### config.mk
export PLATFORM = asap7
export DESIGN_NAME = cnt_decoder
export DESIGN_NICKNAME = d
export VERILOG_FILES = /design/src/rtl/cnt_decoder.sv
export SDC_FILE = /design/constraint.sdc
export NUM_CORES = 1
export LEC_CHECK = 0
export BUFFER_PORTS_ARGS = -buffer_cell BUFx2_ASAP7_75t_R
export CAP_MARGIN = 40
export CORE_MARGIN = 1
export CORE_UTILIZATION = 30
export CORNER = BC
export DETAILED_ROUTE_END_ITERATION = 16
export PLACE_DENSITY = 0.53
export SLEW_MARGIN = 15
export SYNTH_ARGS = -nofsm -noshare
export SYNTH_HDL_FRONTEND = slang
export SYNTH_SLANG_ARGS = --single-unit
### constraint.sdc
# times in ps, capacitances in fF
create_clock -name clk -period 310 [get_ports clk]
set_clock_uncertainty 5 [all_clocks]
set_input_delay 15.5 -clock clk [delete_from_list [all_inputs] [get_ports clk]]
set_output_delay 15.5 -clock clk [all_outputs]
set_load 1 [all_outputs]
### src/rtl/cnt_decoder.sv
// Receive-side decoder for a 4-bit up/down counter stream with step control.
// Optional CNT_DECODER_HOLD_EN makes a zero delta legal and adds a hold output.
module cnt_decoder #(
    parameter int LOCK_LEN = 3,
    parameter int ERR_W    = 8
) (
    input  logic             clk,
    input  logic             nrst,
    input  logic [3:0]       in,
    input  logic             valid,
    output logic             step,
    output logic             down,
    output logic             cmd_valid,
    output logic             locked,
    output logic             err,
`ifdef CNT_DECODER_HOLD_EN
    output logic             hold,
`endif
    output logic [ERR_W-1:0] err_cnt
);

    typedef enum logic [1:0] {IDLE, SYNC, LOCKED} state_e;

    state_e            state_q, state_d;
    logic [3:0]        prev_q, prev_d;
    logic [3:0]        run_q, run_d;
    logic              step_q, step_d;
    logic              down_q, down_d;
    logic              cmd_valid_q, cmd_valid_d;
    logic              err_q, err_d;
    logic [ERR_W-1:0]  err_cnt_q, err_cnt_d;
`ifdef CNT_DECODER_HOLD_EN
    logic              hold_q, hold_d;
`endif

    logic [3:0] delta;
    logic [4:0] run_nxt;
    logic       legal, dec_step, dec_down;

    always_comb begin
        delta    = in - prev_q;
        run_nxt  = {1'b0, run_q} + 5'd1;
        legal    = 1'b0;
        dec_step = 1'b0;
        dec_down = 1'b0;
        case (delta)
            4'd1:  legal = 1'b1;
            4'd2:  begin legal = 1'b1; dec_step = 1'b1; end
            4'd15: begin legal = 1'b1; dec_down = 1'b1; end
            4'd14: begin legal = 1'b1; dec_step = 1'b1; dec_down = 1'b1; end
`ifdef CNT_DECODER_HOLD_EN
            4'd0:  legal = 1'b1;
`endif
            default: legal = 1'b0;
        endcase
    end

    always_comb begin
        state_d     = state_q;
        prev_d      = prev_q;
        run_d       = run_q;
        step_d      = step_q;
        down_d      = down_q;
        cmd_valid_d = 1'b0;
        err_d       = 1'b0;
        err_cnt_d   = err_cnt_q;
`ifdef CNT_DECODER_HOLD_EN
        hold_d      = hold_q;
`endif
        if (valid) begin
            // every sample becomes the new reference, legal or not
            prev_d = in;
            case (state_q)
                IDLE: begin
                    state_d = SYNC;
                    run_d   = 4'd0;
                end
                SYNC: begin
                    if (legal) begin
                        run_d = run_nxt[3:0];
                        if (run_nxt == 5'(LOCK_LEN)) state_d = LOCKED;
                    end else begin
                        run_d = 4'd0;
                    end
                end
                LOCKED: begin
                    if (legal) begin
                        cmd_valid_d = 1'b1;
                        step_d      = dec_step;
                        down_d      = dec_down;
`ifdef CNT_DECODER_HOLD_EN
                        hold_d      = (delta == 4'd0);
`endif
                    end else begin
                        err_d   = 1'b1;
                        run_d   = 4'd0;
                        state_d = SYNC;
                        if (err_cnt_q != {ERR_W{1'b1}}) err_cnt_d = err_cnt_q + 1'b1;
                    end
                end
                default: state_d = IDLE;
            endcase
        end
    end

    always_ff @(posedge clk or negedge nrst) begin
        if (!nrst) begin
            state_q     <= IDLE;
            prev_q      <= 4'd0;
            run_q       <= 4'd0;
            step_q      <= 1'b0;
            down_q      <= 1'b0;
            cmd_valid_q <= 1'b0;
            err_q       <= 1'b0;
            err_cnt_q   <= '0;
`ifdef CNT_DECODER_HOLD_EN
            hold_q      <= 1'b0;
`endif
        end else begin
            state_q     <= state_d;
            prev_q      <= prev_d;
            run_q       <= run_d;
            step_q      <= step_d;
            down_q      <= down_d;
            cmd_valid_q <= cmd_valid_d;
            err_q       <= err_d;
            err_cnt_q   <= err_cnt_d;
`ifdef CNT_DECODER_HOLD_EN
            hold_q      <= hold_d;
`endif
        end
    end

    assign step      = step_q;
    assign down      = down_q;
    assign cmd_valid = cmd_valid_q;
    assign locked    = (state_q == LOCKED);
    assign err       = err_q;
    assign err_cnt   = err_cnt_q;
`ifdef CNT_DECODER_HOLD_EN
    assign hold      = hold_q;
`endif

endmodule

==> impl.org, run 1 <==
** Setup path
- For the worst setup path, the data required time is 326 ps.
- By instance count, the cell type seen most on the critical path is XNOR2x2_ASAP7_75t_R.
- Worst path cell trace :: INVx1, FAx1, XNOR2x2, XNOR2x2, NOR3x1, OR4x2, OR4x1, XNOR2x1
- Critical path type :: reg2reg
- The worst setup path is captured at a register.
- Biggest cell delay along the critical path :: about 55 ps
- For the worst setup path, the data arrival time is 289 ps.
- Crit start category :: register
- The slowest stage of the critical path is the DFFASRHQNx1_ASAP7_75t_R cell.
- Max Fanout on Critical Path :: 6

** Timing
- Of the available clock period, the critical path in the final layout requires 0.880.
- Counting I/O delays and the setup requirement, the final critical path takes 273 ps.
- Measured slew at the worst slew-check pin :: approximately 73 ps
- RSZ-0062 raised after global routing :: no
- The total count of hold-check failures in the final report was 0.
- Headroom to the max-slew limit came out at 0.771.
- For this run, the top clock speed supported by timing is between 3 and 4 GHz.
- Setup violations remaining at the end of the flow were counted as 0.
- The max-slew violation count is 0.
- Final sum of negative setup slack :: 0 ps

** Floorplan
- Die span in y :: approximately 9.9 µm
- The initial utilization of the core area, before any placement, comes to 0.314.
- In this run the standard cell core region covers 59.2 µm².
- Die outline area :: 97.3 µm²
- Boundary pin count :: 20
- From left edge to right edge, the die measures 9.87 µm.
- After floorplanning, the core was divided into 28 placement rows.

** Clocking
- CTS built an H-tree with a depth of 1.
- The clock reaches the later pin of the worst-skew pair after 34 ps.
- Clock slew at reported path FFs :: roughly 25 ps
- In this run, post-CTS repair resized a total of 0 instances.
- Clock Root Buffer :: BUFx2_ASAP7_75t_R
- Clock tree synthesis found a total of 22 sinks.
- Inserted Clock Buffers :: 3
- TritonCTS built the clock tree.
- Maximum number of buffers from clock root to sink :: 2

** Cells and area
- The area growth from synthesis to layout is 22.8%.
- Number of fill cells in the layout :: 287
- At the end of the flow the core is filled with cells to 0.385.
- The library cells used most frequently in the layout, excluding fill and tap cells, are BUFx2_ASAP7_75t_R (28), DFFASRHQNx1_ASAP7_75t_R (22), TIEHIx1_ASAP7_75t_R (22), INVx1_ASAP7_75t_R (21).
- Area occupied by registers :: 8.34 µm²
- At the end of the flow, the number of nets in the layout was 180.
- The repair_antennas step left the layout with diodes totalling 0.
- Ratio of cells with drive above 1 in the final layout :: 0.318
- The library cell used most frequently in the layout, excluding fill and tap cells, is BUFx2_ASAP7_75t_R.
- Summing all multi-input logic gate instances after layout gives 8.89 µm².

** Drt
- Dividing the detail-routed via count by the number of cells gives 5.27.
- The first detailed-routing pass took 2 iterations.
- For this run, design rule violations remaining after detail routing come to 0.
- In the detailed route, the total length drawn on M3 is 142 µm.
- WL/cell :: 1.31 µm
- M4 wire len :: 16 µm
- After detailed routing, the total wire length is 296 µm.
- Detailed routing inserted a total of 1192 vias.
- Sum of routed wire segments on M2 :: around 120 µm
- Drt first-iter violations :: 20
- The detail route stage leaves a number of antenna-violating nets equal to 0.

** Power and ir drop
- Leak :: about 11 nW
- Peak ir drop on the vdd network :: roughly 1.7 mV
- Power per standard cell area :: 10300 nW/µm²
- The completed layout was analyzed and its total power is 0.000234 W.

** Synthesis
- Warnings, synthesis :: 1
- Area fraction in and, or, nand and nor cells after synthesis :: 0.208
- Synthesized-area fraction occupied by adder cells :: 0.0110
- By area the synthesized netlist is led by DFFASRHQNx1_ASAP7_75t_R (45%), INVx1_ASAP7_75t_R (4.9%), XNOR2x1_ASAP7_75t_R (4.7%).
- Fraction of the mapped netlist area in compound gates :: 0.152
- Yosys reg bits :: 22
- Synthesis handed over a netlist of 125 instances.
- Of the total synthesized cell area, the portion taken by XOR and XNOR cells is 0.108.
- Synth cell types :: 31
- The share of the Yosys chip area taken by registers is 0.449.
- Area leader, netlist :: DFFASRHQNx1_ASAP7_75t_R
- Main combinational cell family by area after synthesis :: simple AND/OR/NAND/NOR gates
- Mean Syn Cell Area :: 0.148 µm²
- Share of the synthesized area in the top cell type :: 0.449
- Area of the mapped netlist :: 18.6 µm²

** GRT
- In the global route stage, M3 resource usage came out at 0.0755.
- The first global-routing pass estimated about 500 µm of wire.
- Pin count of the biggest net entering global routing :: 23
- Across every metal layer, demand over resource in global routing totals 0.0383.
- GR Layer Usage M4 :: 0.00661
- The total overflow left after global routing is 0.
- For this run, global-route usage on M2 was measured as 0.0847.
- The via count of the first global-routing pass is about 1100.
- After global routing, the most crowded layer is M2.

** Placement
- At the end of routability-driven placement, the weighted congestion stood at 0.503.
- Summed over all nets, the half-perimeter wirelength after detailed placement is about 230 µm.
- In this run the tool buffered the top-level ports with 19 buffer cells.

** Hold path
- In this run the worst hold path is classified as in2reg.

** Run
- Max-cap violations in this run came to 0.

** Status
- The flow ran to the end, and the final reports show no timing, DRC or antenna violations.
## logic make-up after synthesis
group,Yosys count
AND/OR/NAND/NOR,40
buffers and inverters,25
AO/OA/AOI/OAI,24
flip-flops,22
XOR/XNOR,12
adder cells (fa/ha/maj),1
other,1
## report_power, final
part / total [W] / switching [W] / internal, W / leakage (nW)
Combinational: 0.0000833 / 0.0000401 / 0.0000432 / 8.33
Sequential: 0.000107 / 0.0000138 / 0.0000935 / 2.48
Clock: 0.0000436 / 0.0000303 / 0.0000133 / 0.130
## flip-flops by register name, summed over array words and instances, names as in the netlist
name / cells
err_cnt: 8
state_q: 2
run_q: 4
down: 1
prev_q: 4
cmd_valid: 1
step: 1
err: 1
## metal layers
layer / vias to the layer above / share of wire
M2: 673 / 0.42
M3: 40 / 0.48
M1: 467 / -
M6: 0 / 0
M7: - / 0
M5: 0 / 0.047
M4: 12 / 0.054
## stage by stage
stage	hold slack [ps]	instances	setup slack [ps]	instance area (µm²)
floorplan	-6.40	146	51.3	19.5
global placement	22.2	217	45.3	22.1
global route	3.25	226	30.0	22.8
detailed placement	23.0	217	41.6	22.1
CTS	2.21	226	36.3	22.8
finish	4.62	226	37.2	22.8
## synthesized netlist by cell type
cell and n:
AO221x1_ASAP7_75t_R 1, OA31x2_ASAP7_75t_R 1, OR5x1_ASAP7_75t_R 1, AND3x1_ASAP7_75t_R 1, NOR2x1_ASAP7_75t_R 9, OR4x1_ASAP7_75t_R 3, BUFx2_ASAP7_75t_R 3, OA21x2_ASAP7_75t_R 5
FAx1_ASAP7_75t_R 1, INVx1_ASAP7_75t_R 21, AO21x1_ASAP7_75t_R 9, XNOR2x2_ASAP7_75t_R 4, OR4x2_ASAP7_75t_R 1, XNOR2x1_ASAP7_75t_R 5, AND2x2_ASAP7_75t_R 4, NAND2x1_ASAP7_75t_R 6
OR2x4_ASAP7_75t_R 3, OR2x2_ASAP7_75t_R 2, TIEHIx1_ASAP7_75t_R 1, BUFx6f_ASAP7_75t_R 1, AND5x1_ASAP7_75t_R 2, AND3x2_ASAP7_75t_R 1, AND4x1_ASAP7_75t_R 2, AO211x2_ASAP7_75t_R 1
AOI211x1_ASAP7_75t_R 2, OAI21x1_ASAP7_75t_R 4, DFFASRHQNx1_ASAP7_75t_R 22, OR3x1_ASAP7_75t_R 4, OA211x2_ASAP7_75t_R 1, NOR3x1_ASAP7_75t_R 1, XOR2x2_ASAP7_75t_R 3
## final timing paths
| path | start | end | slack (ps) | cells past startpoint |
|---|---|---|---|---|
| hold / removal | valid | prev_q[3] | 5 | 2 |
| min in group asynchronous | nrst | err_cnt[6] | 5 | 3 |
| setup / recovery | prev_q[1] | err_cnt[3] | 37 | 8 |
| setup reg to reg | prev_q[1] | err_cnt[3] | 37 | 8 |
| hold reg to reg | err_cnt[7] | err_cnt[7] | 38 | 1 |
| max in group asynchronous | nrst | prev_q[0] | 277 | 3 |
## layout make-up
cell class                      instances  area share
Tie cell                               22      0.0422
Tap cell                               56      0.0717
Timing Repair Buffer                   25      0.0800
Multi-Input combinational cell         77       0.390
Clock buffer                            3     0.00960
Sequential cell                        22       0.366
Inverter                               21      0.0403
## repair_timing
item                                   CTS  global route
hold buffers                             6             0
setup buffers                            0             0
endpoints found under the hold margin   25             0
## critical path: cells and delay by family (launching register included)
| family | cells | cell delay (ps) |
|---|---|---|
| XOR/XNOR | 3 | 63 |
| adder cells (fa/ha/maj) | 1 | 23 |
| buffers and inverters | 1 | 17 |
| flip-flops | 1 | 55 |
| AND/OR/NAND/NOR | 3 | 95 |
Note: power is estimated with default switching activity, not from simulation.
==> inputs of run 2 (changes only) <==
--- a/config.mk
+++ b/config.mk
@@ -5,13 +5,16 @@
 export SDC_FILE = /design/constraint.sdc
 export NUM_CORES = 1
 export LEC_CHECK = 0
+export ABC_AREA = 1
+export ABC_CLOCK_PERIOD_IN_PS = 310
 export BUFFER_PORTS_ARGS = -buffer_cell BUFx2_ASAP7_75t_R
 export CAP_MARGIN = 40
 export CORE_MARGIN = 1
 export CORE_UTILIZATION = 30
 export CORNER = BC
+export CTS_CLUSTER_DIAMETER = 20
 export DETAILED_ROUTE_END_ITERATION = 16
-export PLACE_DENSITY = 0.53
+export PLACE_DENSITY = 0.52
 export SLEW_MARGIN = 15
 export SYNTH_ARGS = -nofsm -noshare
 export SYNTH_HDL_FRONTEND = slang
==> run 2 against run 1 <==
First-iteration DRC count shrank 20%. Final cell count increased by 34%. Critical path type unchanged. Global-route usage rose by 0.25 points. Largest cell class unchanged.
==> impl.org, run 2 <==
** Clocking
- Inserted Clock Buffers :: 3
- CTS built an H-tree with a depth of 1.
- Maximum number of buffers from clock root to sink :: 2
- Clock Root Buffer :: BUFx2_ASAP7_75t_R
- Sink count of the clock tree :: 22
- After clock tree synthesis, the clock-pin slew on the worst setup and hold paths is around 32 ps.
- The clock reaches the later pin of the worst-skew pair after 37 ps.
- Total of cells resized after clock tree synthesis :: 0
- TritonCTS built the clock tree.

** Synthesis
- Area leader, netlist :: DFFASRHQNx1_ASAP7_75t_R
- In this run the mean area of a mapped cell was between 0.1 and 0.15 µm².
- Library cell with the highest instance count after synthesis :: NAND2x1_ASAP7_75t_R
- Cells taking the most area after synthesis :: DFFASRHQNx1_ASAP7_75t_R (34%), NAND2x1_ASAP7_75t_R (11%), XOR2x2_ASAP7_75t_R (8.4%)
- After synthesis, the most frequently instantiated cells are NAND2x1_ASAP7_75t_R (32), INVx1_ASAP7_75t_R (28), DFFASRHQNx1_ASAP7_75t_R (22), NOR2x1_ASAP7_75t_R (22), XOR2x2_ASAP7_75t_R (13).
- The share of the Yosys chip area taken by registers is 0.336.
- Synth async-reset ratio :: 1.00
- Share of the synthesized area in the top cell type :: 0.336
- For this run, the number of Yosys warnings is 1.
- In the synthesized netlist the dominant register cell turns out to be DFFASRHQNx1_ASAP7_75t_R.
- Cell count after synthesis :: 187
- Synth cell types :: 27
- Area of the mapped netlist :: ~25 µm²
- The synthesized design contains 22 register bits.

** Timing
- Ratio of final minimum period to clock period :: 0.853
- Time the worst path needs with I/O delays and setup :: 264 ps
- RSZ-0062 raised after global routing :: no
- Final sum of negative setup slack :: 0 ps
- After layout, the worst setup slack is 45.6 ps.
- Static timing analysis puts the maximum clock frequency at 3.78 GHz.
- Hold is met by about 0.37 ps.
- Setup violations remaining at the end of the flow were counted as 0.
- Headroom to the max-slew limit came out at 0.764.
- Measured slew at the worst slew-check pin :: 75.7 ps
- Final hold viol count :: 0
- Final max-slew violation count :: 0

** Drt
- The routed design has slightly below 400 µm of wire.
- M4 wire len :: 21 µm
- Drt drc :: 0
- WL/cell :: 1.28 µm
- M3 WL :: about 190 µm
- Drt first-iter violations :: 16
- Sum of routed wire segments on M2 :: 168 µm
- In this run the remaining antenna-violating nets after routing total 0.
- The final route contains about 1500 vias.
- Average via count per standard cell :: 5.12
- Detailed-router iteration count before antenna repair :: 2

** Status
- The run finished with clean final reports.

** Cells and area
- The library cells used most frequently in the layout, excluding fill and tap cells, are NAND2x1_ASAP7_75t_R (32), BUFx2_ASAP7_75t_R (30), INVx1_ASAP7_75t_R (28).
- Commonest non-fill, non-tap cell in the layout :: NAND2x1_ASAP7_75t_R
- In the final layout, the share of cells above drive strength 1 is 0.271.
- Post-layout utilization of the core :: 0.367
- Final Cell Area :: between 20 and 30 µm²
- Area added between synthesis and finish :: 18.8%
- The register with the most flip-flops in the layout has 8 of them.
- NumNets Final :: 245
- Antenna Cells :: 0

** Placement
- Summing all placed instances gives a cell area of 28.6 µm².
- Port buffering added 19 buffers.
- DP Worst Slack :: 46.9 ps
- Half-perimeter wire length after placement :: 307 µm
- Final weighted congestion in routability-driven placement :: 0.507

** Setup path
- STA classifies the critical path startpoint as a register.
- Critical path type :: reg2reg
- Worst R2R Path Depth :: 8
- Data on the critical path is required at its endpoint by 330 ps.
- Arr. time, crit path :: 284 ps
- Biggest cell delay along the critical path :: 65 ps
- Slowest CP cell :: DFFASRHQNx1_ASAP7_75t_R
- Worst flop-to-flop path endpoint :: err_cnt[0]
- The worst register-to-register path begins at prev_q[2].
- Max Fanout on Critical Path :: 9
- The worst setup path is captured at a register.
- Reg2reg setup slack :: 46 ps
- The signal on the critical path passes through XOR2x2, XNOR2x2, INVx2, AOI21x1, NAND2x1, AND3x2, NAND2x2, XOR2x1.

** Floorplan
- The die is ~11 µm tall.
- After floorplanning, the core was divided into 33 placement rows.
- Starting density of the core :: 0.309
- Die Span X :: 11.1 µm
- Placeable core region :: 80.4 µm²
- Die outline area :: approximately 120 µm²
- 20 I/O pins were placed.

** Run
- The tool flagged a number of max-cap violations equal to 0.

** Power and ir drop
- Power per standard cell area :: around 15000 nW/µm²
- Peak ir drop on the vdd network :: 2.73 mV
- Leak :: around 15 nW

** GRT
- The via count of the first global-routing pass is around 1500.
- In the global route stage, overall resource usage came out at 0.0408.
- Global routing finished with a remaining overflow of 0.
- Entering global routing, the biggest net connects 23 pins.
- The first global-routing pass estimated 654 µm of wire.

** Hold path
- The path class of the tightest hold or removal check is in2async.
==> run 2: logic make-up (layout without fill, tap and decap cells) <==
| logic type | after synthesis | in the layout | share of synthesized area |
|---|---|---|---|
| and+or+nand+nor | 76 | 76 | 0.313 |
| buffers and inverters | 38 | 66 | 0.0876 |
| AOI/OAI and AO/OA | 33 | 33 | 0.149 |
| DFF | 22 | 22 | 0.336 |
| xor gates and xnor gates | 16 | 16 | 0.104 |
| adders and majority gates | 1 | 1 | 0.00823 |
| other | 1 | 22 | 0.00176 |
==> run 2: through the flow <==
stage,total power [W],std cells
2_1_floorplan,0.000351,208
3_3_place_gp,0.000385,290
3_5_place_dp,0.000385,290
4_1_cts,0.000439,302
5_1_grt,0.000454,302
6_report,0.000433,302
==> run 2: routing by layer <==
layer	part of all wire	up-vias	GRT usage
M1	-	643	-
M2	0.44	852	0.0937
M3	0.48	38	0.0800
M4	0.054	13	0.0154
M5	0.021	0	0.00922
M6	0	0	0
M7	0	-	0
==> run 2: repair_timing <==
action | 4_1_cts | 5_1_grt
hold buffers | 8 | 0
setup buffers | 0 | 0
endpoints found under the hold margin | 26 | 0
==> run 2: final cells by class <==
type	count	area, µm²
clock inverter	1	0.0729
sequential	22	8.34
inverter	33	1.55
tie	22	0.962
multi-input combinational	126	14.2
timing repair buffer	29	2.14
fill	420	50.9
tap	66	1.92
clock buffer	3	0.219
==> run 2: how the worst max path moves through the flow <==
stage / startpoint / end / cells after the start
after global routing: prev_q[2] / err_cnt[1] / 10
after detailed placement: prev_q[2] / err_cnt[0] / 8
final: prev_q[2] / err_cnt[0] / 8
after CTS: prev_q[2] / err_cnt[0] / 9
after floorplan: prev_q[0] / err_cnt[0] / 10
after global placement: prev_q[2] / err_cnt[0] / 8
==> run 2: report_power, final <==
group	internal, W	total [W]	switching (W)
sequential	0.000120	0.000147	0.0000272
combinational	0.0000998	0.000234	0.000134
clock	0.0000152	0.0000519	0.0000367
total	0.000235	0.000433	0.000198
==> run 2: worst max-delay path: cells and delay by family, from the launching register on <==
kind / cells / cell delay (ps)
buffers and inverters: 1 / 10
AO/OA/AOI/OAI: 1 / 10
flip-flops: 1 / 65
XOR/XNOR: 3 / 84
AND/OR/NAND/NOR: 3 / 75
